File: src/rtl/rs_132_120_pkg.sv
// Shared constants, state encoding and GF(2^8) helpers for the RS(132,120) decoder front end.
// Field: primitive polynomial 0x11D, alpha = 0x02.
package rs_132_120_pkg;

    localparam int N    = 132;
    localparam int K    = 120;
    localparam int NPAR = 12;
    localparam int FCR  = 0;

    localparam logic [8:0] GF_POLY = 9'h11D;

    typedef enum logic [0:0] {
        IDLE = 1'b0,
        RECV = 1'b1
    } synd_state_t;

    typedef logic [NPAR-1:0][7:0] root_tbl_t;

    // General GF(2^8) multiply; with one constant operand it folds to an XOR network.
    function automatic logic [7:0] gf256mul_dec(input logic [7:0] a, input logic [7:0] b);
        logic [7:0] p;
        logic [7:0] aa;
        p  = 8'h00;
        aa = a;
        for (int i = 0; i < 8; i++) begin
            if (b[i]) begin
                p = p ^ aa;
            end else begin
                p = p;
            end
            if (aa[7]) begin
                aa = {aa[6:0], 1'b0} ^ GF_POLY[7:0];
            end else begin
                aa = {aa[6:0], 1'b0};
            end
        end
        return p;
    endfunction

    function automatic logic [7:0] gf_alpha_pow(input int e);
        logic [7:0] r;
        r = 8'h01;
        for (int i = 0; i < e; i++) begin
            r = gf256mul_dec(r, 8'h02);
        end
        return r;
    endfunction

    function automatic root_tbl_t build_roots();
        root_tbl_t t;
        for (int j = 0; j < NPAR; j++) begin
            t[j] = gf_alpha_pow(FCR + j);
        end
        return t;
    endfunction

    // alpha^(FCR+j): the evaluation point of syndrome j
    localparam root_tbl_t ALPHA_ROOTS = build_roots();

endpackage

File: src/rtl/rs_synd_cell.sv
// One Horner accumulator: acc <= acc*ROOT ^ din on update, acc <= din on load.
// acc_nxt exposes the updated value so the caller can capture the final syndrome without a bubble.
module rs_synd_cell
    import rs_132_120_pkg::*;
#(
    parameter logic [7:0] ROOT = 8'h01
) (
    input  logic       clk,
    input  logic       rst_n,
    input  logic       load,
    input  logic       update,
    input  logic [7:0] din,
    output logic [7:0] acc_nxt
);

    logic [7:0] acc_r;

    assign acc_nxt = gf256mul_dec(acc_r, ROOT) ^ din;

    // Accumulator register: start a new codeword on load, fold one symbol in on update.
    always_ff @(posedge clk or negedge rst_n) begin
        if (!rst_n) begin
            acc_r <= 8'h00;
        end else if (load) begin
            acc_r <= din;
        end else if (update) begin
            acc_r <= acc_nxt;
        end else begin
            acc_r <= acc_r;
        end
    end

endmodule

File: src/rtl/rs_syndrome_132_120.sv
// RS(132,120) syndrome generator with frame policing.
// Optional delivery statistics (frm_cnt, bad_cnt) are built when RS_SYND_STATS_EN is defined.
module rs_syndrome_132_120
    import rs_132_120_pkg::*;
(
    input  logic                clk,
    input  logic                rst_n,
    input  logic                din_val,
    input  logic                din_sop,
    input  logic                din_eop,
    input  logic [7:0]          din,
    output logic                synd_val,
    output logic [NPAR*8-1:0]   synd,
    output logic                err_flag,
    output logic                frame_err
`ifdef RS_SYND_STATS_EN
    ,
    output logic [15:0]         frm_cnt,
    output logic [15:0]         bad_cnt
`endif
);

    localparam logic [7:0] LAST_CNT = 8'(N - 1);

    synd_state_t          state_r;
    logic [7:0]           cnt_r;
    logic [NPAR*8-1:0]    synd_r;
    logic [NPAR*8-1:0]    acc_nxt_s;
    logic                 synd_val_r;
    logic                 err_flag_r;
    logic                 frame_err_r;
    logic                 load_s;
    logic                 update_s;
    logic                 restart_s;
    logic                 complete_s;
    logic                 early_s;

    for (genvar j = 0; j < NPAR; j++) begin : g_cell
        rs_synd_cell #(.ROOT(ALPHA_ROOTS[j])) u_cell (
            .clk     (clk),
            .rst_n   (rst_n),
            .load    (load_s),
            .update  (update_s),
            .din     (din),
            .acc_nxt (acc_nxt_s[8*j +: 8])
        );
    end

    // Symbol classification: sop always wins over eop and over completion.
    always_comb begin
        load_s     = 1'b0;
        update_s   = 1'b0;
        restart_s  = 1'b0;
        complete_s = 1'b0;
        early_s    = 1'b0;
        if (din_val && din_sop) begin
            load_s    = 1'b1;
            restart_s = (state_r == RECV);
        end else if (din_val && (state_r == RECV)) begin
            update_s   = 1'b1;
            complete_s = (cnt_r == LAST_CNT);
            early_s    = (cnt_r != LAST_CNT) && din_eop;
        end else begin
            load_s   = 1'b0;
            update_s = 1'b0;
        end
    end

    // Frame FSM, symbol counter and registered syndrome outputs.
    always_ff @(posedge clk or negedge rst_n) begin
        if (!rst_n) begin
            state_r     <= IDLE;
            cnt_r       <= 8'd0;
            synd_r      <= '0;
            synd_val_r  <= 1'b0;
            err_flag_r  <= 1'b0;
            frame_err_r <= 1'b0;
        end else begin
            synd_val_r  <= 1'b0;
            frame_err_r <= 1'b0;
            case (state_r)
                IDLE: begin
                    if (load_s) begin
                        cnt_r   <= 8'd1;
                        state_r <= RECV;
                    end else begin
                        cnt_r   <= cnt_r;
                    end
                end
                RECV: begin
                    if (restart_s) begin
                        cnt_r       <= 8'd1;
                        frame_err_r <= 1'b1;
                    end else if (complete_s) begin
                        synd_r      <= acc_nxt_s;
                        err_flag_r  <= |acc_nxt_s;
                        synd_val_r  <= 1'b1;
                        frame_err_r <= ~din_eop;
                        cnt_r       <= 8'd0;
                        state_r     <= IDLE;
                    end else if (early_s) begin
                        frame_err_r <= 1'b1;
                        cnt_r       <= 8'd0;
                        state_r     <= IDLE;
                    end else if (update_s) begin
                        cnt_r <= cnt_r + 8'd1;
                    end else begin
                        cnt_r <= cnt_r;
                    end
                end
                default: begin
                    state_r <= IDLE;
                    cnt_r   <= 8'd0;
                end
            endcase
        end
    end

    assign synd_val  = synd_val_r;
    assign synd      = synd_r;
    assign err_flag  = err_flag_r;
    assign frame_err = frame_err_r;

`ifdef RS_SYND_STATS_EN
    logic [15:0] frm_cnt_r;
    logic [15:0] bad_cnt_r;

    // Saturating delivery counters, driven from the registered pulses.
    always_ff @(posedge clk or negedge rst_n) begin
        if (!rst_n) begin
            frm_cnt_r <= 16'h0000;
            bad_cnt_r <= 16'h0000;
        end else begin
            if (synd_val_r && (frm_cnt_r != 16'hFFFF)) begin
                frm_cnt_r <= frm_cnt_r + 16'h0001;
            end else begin
                frm_cnt_r <= frm_cnt_r;
            end
            if (((synd_val_r && err_flag_r) || frame_err_r) && (bad_cnt_r != 16'hFFFF)) begin
                bad_cnt_r <= bad_cnt_r + 16'h0001;
            end else begin
                bad_cnt_r <= bad_cnt_r;
            end
        end
    end

    assign frm_cnt = frm_cnt_r;
    assign bad_cnt = bad_cnt_r;
`endif

endmodule

File: config.mk
export PLATFORM = ihp-sg13g2
export DESIGN_NAME = rs_syndrome_132_120
export DESIGN_NICKNAME = d
export VERILOG_FILES = /design/src/rtl/rs_132_120_pkg.sv /design/src/rtl/rs_synd_cell.sv /design/src/rtl/rs_syndrome_132_120.sv
export SDC_FILE = /design/constraint.sdc
export NUM_CORES = 1
export LEC_CHECK = 0
export BUFFER_PORTS_ARGS = -buffer_cell sg13g2_buf_2
export CELL_PAD_IN_SITES_DETAIL_PLACEMENT = 0
export CELL_PAD_IN_SITES_GLOBAL_PLACEMENT = 2
export CORE_MARGIN = 18
export CORE_UTILIZATION = 41
export CTS_CLUSTER_DIAMETER = 100
export DETAILED_ROUTE_END_ITERATION = 10
export PLACE_DENSITY = 0.87
export SETUP_SLACK_MARGIN = 0.4
export SYNTH_ARGS = -nofsm -noshare
export SYNTH_HDL_FRONTEND = slang
export SYNTH_SLANG_ARGS = --single-unit
File: constraint.sdc
create_clock -name clk -period 1.9 [get_ports clk]
set_input_delay 0.38 -clock clk [delete_from_list [all_inputs] [get_ports clk]]
set_output_delay 0.38 -clock clk [all_outputs]
set_load 0.1 [all_outputs]
==> summary.txt, run 1 <==
Die
  • Die H: 261 microns
  • Die Width: 261 microns
  • Die ar.: about 70,000 sq um
  • IO Pins: about 110
  • Initial Utilization: 0.414
  • Row count: 59
  • Core area: ~50,000 sq um
  • Tapcells: 0

Timing
  • Max-slew violations: 0
  • Fin Clk Skew: ~0.011 ns
  • Fin crit period: 1.51 ns
  • Max Clk Rate: 0.660 GHz
  • Final period util: 0.797
  • Rel. slew slack: 0.854
  • Max-fanout violation count: 0
  • Worst Tran Pin Value: around 0.37 ns
  • Count of endpoints failing setup in the final report: 0
  • Hold slack: 0.280 ns
  • Hold Fails Final Rpt: 0
  • RSZ-0062 raised after global routing: yes
  • Fin Setup TNS: 0 ns

Detailed routing
  • Via-to-Cell Ratio: roughly 6.4
  • Metal4 wire len: approximately 1900 microns
  • Routed Metal2 length: ~25,000 microns
  • Number of remaining DRC errors: 0
  • Routed WL per cell: roughly 33 microns
  • Routed wire length: ~51,000 microns
  • 1st-iter DRT viols: about 660
  • Metal3 WL: 24,200 microns
  • First-pass DRT Iterations: 5
  • Via count: just under 10,000
  • Final antenna-violating net count: 0

Setup path
  • Crit-path most repeated cell: nor4_2
  • Crit-path slowest cell: or4_1
  • RR Startpoint: cnt_r[6]$_DFFE_PN0P_
  • Buffers and inverters on the worst path: 2
  • Data arrival, critical path: 1.69 ns
  • Startpoint types: flop
  • Crit-path cells: or4_1 -> nor4_2 -> buf_1 -> nand3_1 -> buf_8 -> nor2_2 -> nand4_1 -> nor4_2 -> a22oi_1
  • FF-to-FF End: err_flag$_DFFE_PN0P_
  • R2R setup slack: 0.39 ns
  • Top Family by Delay on Critical Path: simple AND/OR/NAND/NOR gates
  • FF-to-FF path depth: 9
  • CP Max Fanout: 6
  • Worst EP required: around 2.1 ns
  • Setup Crit Path Kind: flop to flop
  • Worst path max stage delay: 0.21 ns
  • Crit. End Element: flop

Clocking
  • H-tree levels: 2
  • Reg clk slew, reported paths: 0.03 ns
  • CTS Buf Count: 31
  • Clk buf depth: 3
  • Sink Count: roughly 200
  • CTS Hold Bufs: 0
  • CTS root buf: buf_8
  • CTS tree: built
  • Clock Latency Late Sink: about 0.31 ns

Power
  • Comb power frac: 0.376
  • Sw Ratio: 0.335
  • Pwr Density: a little over 700 nW/um^2
  • Psw: 0.00592 W
  • Maximum VDD drop: between 0.01 and 0.015 V
  • Total internal power: 0.0118 W
  • Lkg Pwr: between 1500 and 2000 nW
  • Sequential share of power: 0.419
  • Clock share of power: 0.205

Logic synthesis
  • Cells after Synth: about 1,200
  • Ys flop type: dfrbpq_1
  • Register area share after synthesis: 0.482
  • Syn Std Cell Area: between 20,000 and 25,000 sq um
  • Netlist cell types: 30
  • Seq cells post-synth: roughly 200
  • Syn nets: around 1,200
  • Synth Warn #: 1
  • Area leader, netlist: dfrbpq_1
  • Syn_area_per_cell: 17.0 sq um
  • Area share of the largest cell type after synthesis: 0.482
  • Synth area leaders: dfrbpq_1 (48%), xnor2_1 (15%), o21ai_1 (7.7%)

Hold path
  • Worst Hold Launch: synd[44]$_DFFE_PN0P_
  • Hold EP: synd[44]$_DFFE_PN0P_
  • Hold path cells: 2
  • Worst min-delay path class: flop to flop

Global routing
  • Largest net degree at the start of global routing: 9
  • Initial antenna violation count: 0
  • Total GRT Usage: 0.0955
  • First-pass GRT wire length: 75,200 microns
  • Vias in the first global route: 9,948
  • Overflow after GRT: 0

Run status
  • Outcome: completed

Cells and area
  • # fillers: 2,968
  • Layout Nets: 1,552
  • Layout Utilization: 0.488
  • Share of cells above drive strength 1: 0.149
  • Ant. Diodes: 0
  • Area growth, synth to finish: 17.9%

Placement
  • GP Congestion: 0.502
  • Detail Placement HPWL: 39,400 microns
  • I/O Buffers: 111

Run
  • Max Cap Viol: 0
-- power groups by stage --
stage                     Clock, W  Sequential [W]  Combinational, W
after floorplan                  0         0.00743           0.00380
after detailed placement         0         0.00744           0.00590
after global placement           0         0.00744           0.00586
after CTS                  0.00363         0.00740           0.00629
after global routing       0.00379         0.00748           0.00720
final                      0.00362         0.00742           0.00665
-- Yosys cell counts (5+ instances only) --
| cell type | number |
|---|---|
| nand4_1 | 18 |
| buf_8 | 11 |
| nor2_1 | 23 |
| nor3_1 | 8 |
| o21ai_1 | 176 |
| buf_2 | 28 |
| nand3_1 | 21 |
| nand2_1 | 131 |
| dfrbpq_1 | 204 |
| mux2_1 | 32 |
| nand2b_1 | 12 |
| nor4_1 | 7 |
| buf_4 | 9 |
| a22oi_1 | 74 |
| and2_1 | 6 |
| a21oi_1 | 31 |
| buf_1 | 54 |
| xnor2_1 | 215 |
| inv_1 | 83 |
| or4_1 | 5 |
| xor2_1 | 48 |
-- flip-flops by register name, summed over array words and instances, names as in the netlist --
| signal | count |
|---|---|
| cnt_r | 8 |
| err_flag | 1 |
| frame_err | 1 |
| g_cell.u_cell.acc_r | 96 |
| state_r | 1 |
| synd | 96 |
| synd_val | 1 |
-- kinds of logic (layout without fill, tap and decap cells) --
family,Yosys count,count (layout),share of synthesized area
xor gates and xnor gates,263,263,0.184
muxes,32,32,0.0280
AOI/OAI and AO/OA,285,285,0.132
DFF,204,204,0.482
buffers and inverters,187,508,0.0724
and+or+nand+nor,248,248,0.102
-- cells in the final DEF, fill, tap and decap left out --
cell type,n
and3_1,1
buf_2,143
a21oi_1,30
nand3b_1,3
nor2_2,4
a22oi_1,74
or2_1,4
buf_8,10
or4_1,5
nor2b_1,3
mux2_1,32
dfrbpq_1,185
and4_1,1
inv_2,1
a221oi_1,4
nand2b_1,12
nor4_2,5
nand2_1,131
and2_1,6
nor4_1,6
nor2_1,20
a21oi_2,1
inv_4,2
buf_16,28
xnor2_1,215
buf_1,225
dfrbpq_2,19
nand4_1,18
o21ai_1,176
nand3_1,21
buf_4,16
nor3_1,8
inv_1,83
xor2_1,48
-- metrics by stage --
stage / total power [W] / instances / worst slack (ns) / instance area [sq um]
floorplan: 0.0112 / 1219 / 0.470 / 20800
global placement: 0.0133 / 1427 / 0.0475 / 22300
detailed placement: 0.0133 / 1428 / 0.0125 / 22300
CTS: 0.0173 / 1507 / 0.358 / 24100
global route: 0.0185 / 1540 / 0.314 / 24500
finish: 0.0177 / 1540 / 0.386 / 24500
-- metal layers --
metal	global-route usage	up-vias	share of wire
Metal1	-	4874	-
Metal2	0.225	4648	0.48
Metal3	0.163	295	0.48
Metal4	0	2	0.038
Metal5	0	-	0.00047
-- worst min-delay path, stage by stage, from the launching register on --
cell and delay [ns]:
dfrbpq_1 0.17, nand2_1 0.04, o21ai_1 0.04
-- worst max-delay path by stage --
stage	startpoint	endpoint	slack (ns)	cells after the start
2_1_floorplan	din[7]	err_flag$_DFFE_PN0P_	0.47	8
5_1_grt	g_cell[3].u_cell.acc_r[6]$_DFFE_PN0P_	err_flag$_DFFE_PN0P_	0.31	7
4_1_cts	cnt_r[4]$_DFFE_PN0P_	synd[22]$_DFFE_PN0P_	0.36	9
6_report	cnt_r[6]$_DFFE_PN0P_	err_flag$_DFFE_PN0P_	0.39	9
3_5_place_dp	din[3]	err_flag$_DFFE_PN0P_	0.01	9
3_3_place_gp	din[3]	err_flag$_DFFE_PN0P_	0.05	9
-- timing repair --
item | CTS | global route
setup buffers | 45 | 33
resized for setup | 21 | 43
setup endpoints to repair | 73 | 73
pin swaps | 33 | 51
-- area by class of cell --
class	count	area [sq um]	area share
sequential	204	10000	0.410
multi-input combinational	828	9280	0.379
timing repair buffer	389	3280	0.134
clock buffer	33	1390	0.0567
inverter	85	470	0.0192
clock inverter	1	10.9	0.000445
(Power assumes the default switching activity.)
==> inputs of run 2 (changes only) <==
clock period = 1.5 ns   (was 1.9 ns; I/O delays follow)
==> summary.txt, run 2 (synthesized netlist as in run 1, its figures left out) <==
Run status
  • Outcome: completed

Power
  • Comb power frac: 0.455
  • Tot Pwr: about 0.026 W
  • Lkg Pwr: approximately 1600 nW
  • Psw: roughly 0.0085 W
  • Total internal power: 0.0171 W
  • Maximum VDD drop: about 0.025 V
  • Clock share of power: 0.180
  • Sequential share of power: 0.365
  • Pwr Density: about 890 nW/um^2
  • Sw Ratio: 0.331

Setup path
  • Worst EP required: approximately 1.7 ns
  • Data arrival, critical path: between 1.5 and 2 ns
  • R2R setup slack: about 0.016 ns
  • Setup Crit Path Kind: flop to flop
  • FF-to-FF path depth: 8
  • Startpoint types: flop
  • Crit-path most repeated cell: xnor2_1
  • Crit-path slowest cell: or4_1
  • Worst path max stage delay: 0.23 ns
  • RR Startpoint: g_cell[7].u_cell.acc_r[1]$_DFFE_PN0P_
  • Crit-path cells: xnor2_1 -> buf_2 -> xnor2_1 -> xnor2_1 -> or4_1 -> or4_1 -> nor4_2 -> a22oi_1
  • CP Max Fanout: 2
  • Top Family by Delay on Critical Path: simple AND/OR/NAND/NOR gates
  • Crit. End Element: flop
  • FF-to-FF End: err_flag$_DFFE_PN0P_
  • Buffers and inverters on the worst path: 1

Clocking
  • CTS Buf Count: 31
  • Clock Latency Late Sink: between 0.3 and 0.4 ns
  • CTS Hold Bufs: 0
  • CTS tree: built
  • H-tree levels: 2
  • CTS root buf: buf_8
  • Sink Count: roughly 200
  • Clk buf depth: 3
  • Reg clk slew, reported paths: roughly 0.030 ns

Timing
  • RSZ-0062 raised after global routing: yes
  • Setup ws final: between 0.015 and 0.02 ns
  • Fin Setup TNS: 0 ns
  • Max Clk Rate: between 0.6 and 0.7 GHz
  • Fin crit period: ~1.5 ns
  • Max-slew violations: 0
  • Hold slack: 0.278 ns
  • Final period util: 0.990
  • Fin Clk Skew: around 0.0071 ns
  • Count of endpoints failing setup in the final report: 0
  • Max-fanout violation count: 0
  • Hold Fails Final Rpt: 0
  • Worst Tran Pin Value: roughly 0.25 ns
  • Rel. slew slack: 0.901

Hold path
  • Hold path cells: 2
  • Worst min-delay path class: flop to flop
  • Hold EP: synd[10]$_DFFE_PN0P_
  • Worst Hold Launch: synd[10]$_DFFE_PN0P_

Die
  • Die Width: around 260 microns
  • Die ar.: between 60,000 and 70,000 sq um
  • Core area: 50,100 sq um
  • Row count: between 50 and 60
  • Initial Utilization: 0.414
  • Tapcells: 0
  • IO Pins: ~110
  • Die H: 261 microns

Cells and area
  • Area growth, synth to finish: 38.0%
  • Ant. Diodes: 0
  • Share of cells above drive strength 1: 0.286
  • Commonest non-fill, non-tap cell in the layout: buf_1
  • Seq. cell area: approximately 10,000 sq um
  • Layout Nets: roughly 1,700
  • # fillers: 2,609
  • Multi-input gate area: between 9000 and 10,000 sq um
  • Most frequent cells in the layout: buf_1 (243), buf_2 (222), xnor2_1 (215)
  • Layout Utilization: 0.571

Detailed routing
  • Via-to-Cell Ratio: 6.11
  • Routed wire length: 54,500 microns
  • Metal4 wire len: around 2500 microns
  • Routed Metal2 length: about 27,000 microns
  • Final antenna-violating net count: 0
  • Via count: about 11,000
  • 1st-iter DRT viols: 569
  • Metal3 WL: 24,800 microns
  • Number of remaining DRC errors: 0
  • Routed WL per cell: 31.5 microns
  • First-pass DRT Iterations: 4

Placement
  • GP Congestion: roughly 0.53
  • Detail Placement HPWL: just over 40,000 microns
  • Dpl ws: -0.168 ns
  • I/O Buffers: about 110

Global routing
  • First-pass GRT wire length: just under 80,000 microns
  • Largest net degree at the start of global routing: 9
  • Overflow after GRT: 0
  • Total GRT Usage: 0.0986
  • Initial antenna violation count: 0
  • Vias in the first global route: around 11,000

Run
  • Max Cap Viol: 0
[run 2: cell types whose count changed in the layout (fill, tap and decap cells not counted), moves of 31 or more]
cell      previous run  this run
buf_16              28        70
buf_2              143       222
buf_8               10        50
dfrbpq_1           185       154
dfrbpq_2            19        50
nand2_1            131        76
nand2_2              0        55
[run 2: what timing repair did]
action,CTS,global route
pin swaps,90,125
gates resized for setup,194,173
hold endpoints to repair,0,0
cloned,0,0
setup buffers,84,63
setup endpoints to repair,172,189
[run 2: area by class of cell]
cell class | instances | share of cell area
clock buffer | 33 | 0.0485
clock inverter | 1 | 0.000380
inverter | 85 | 0.0173
multi-input combinational | 828 | 0.333
sequential | 204 | 0.352
timing repair buffer | 577 | 0.248
[run 2: power by group through the flow]
stage               Clock (W)  Combinational (W)  Sequential (W)
CTS                   0.00460            0.00987         0.00927
detailed placement          0            0.00850         0.00929
global route          0.00480             0.0124         0.00939
global placement            0            0.00848         0.00928
floorplan                   0            0.00483         0.00942
finish                0.00460             0.0116         0.00932
[run 2: layer usage]
metal | vias to the layer above | track usage | share of wire
Metal1 | 5257 | - | -
Metal2 | 4967 | 0.230 | 0.50
Metal3 | 321 | 0.168 | 0.46
Metal4 | 7 | 0.00285 | 0.047
Metal5 | - | 0 | 0.0014
[run 2: through the flow]
step,cell area [sq um],std cells
after floorplan,21400,1219
after global placement,23600,1546
after detailed placement,23600,1547
after CTS,26900,1665
after global routing,28600,1728
final,28600,1728
[run 2: worst reg2reg max path, delay by kind of cell, from the launching register on]
kind                   cells  stage delay, ns
buffers and inverters      1            0.11
AO/OA/AOI/OAI              1            0.07
XOR/XNOR                   3            0.40
flip-flops                 1            0.20
AND/OR/NAND/NOR            3            0.57
[run 2: how the worst max path moves through the flow]
stage	slack, ns	startpoint	cells after the start	end
floorplan	0.19	din[4]	8	err_flag$_DFFE_PN0P_
global placement	-0.13	din[4]	9	err_flag$_DFFE_PN0P_
detailed placement	-0.17	din[4]	9	err_flag$_DFFE_PN0P_
CTS	0.08	g_cell[6].u_cell.acc_r[6]$_DFFE_PN0P_	8	err_flag$_DFFE_PN0P_
global route	-0.07	g_cell[6].u_cell.acc_r[6]$_DFFE_PN0P_	13	g_cell[6].u_cell.acc_r[3]$_DFFE_PN0P_
finish	0.02	g_cell[7].u_cell.acc_r[1]$_DFFE_PN0P_	8	err_flag$_DFFE_PN0P_
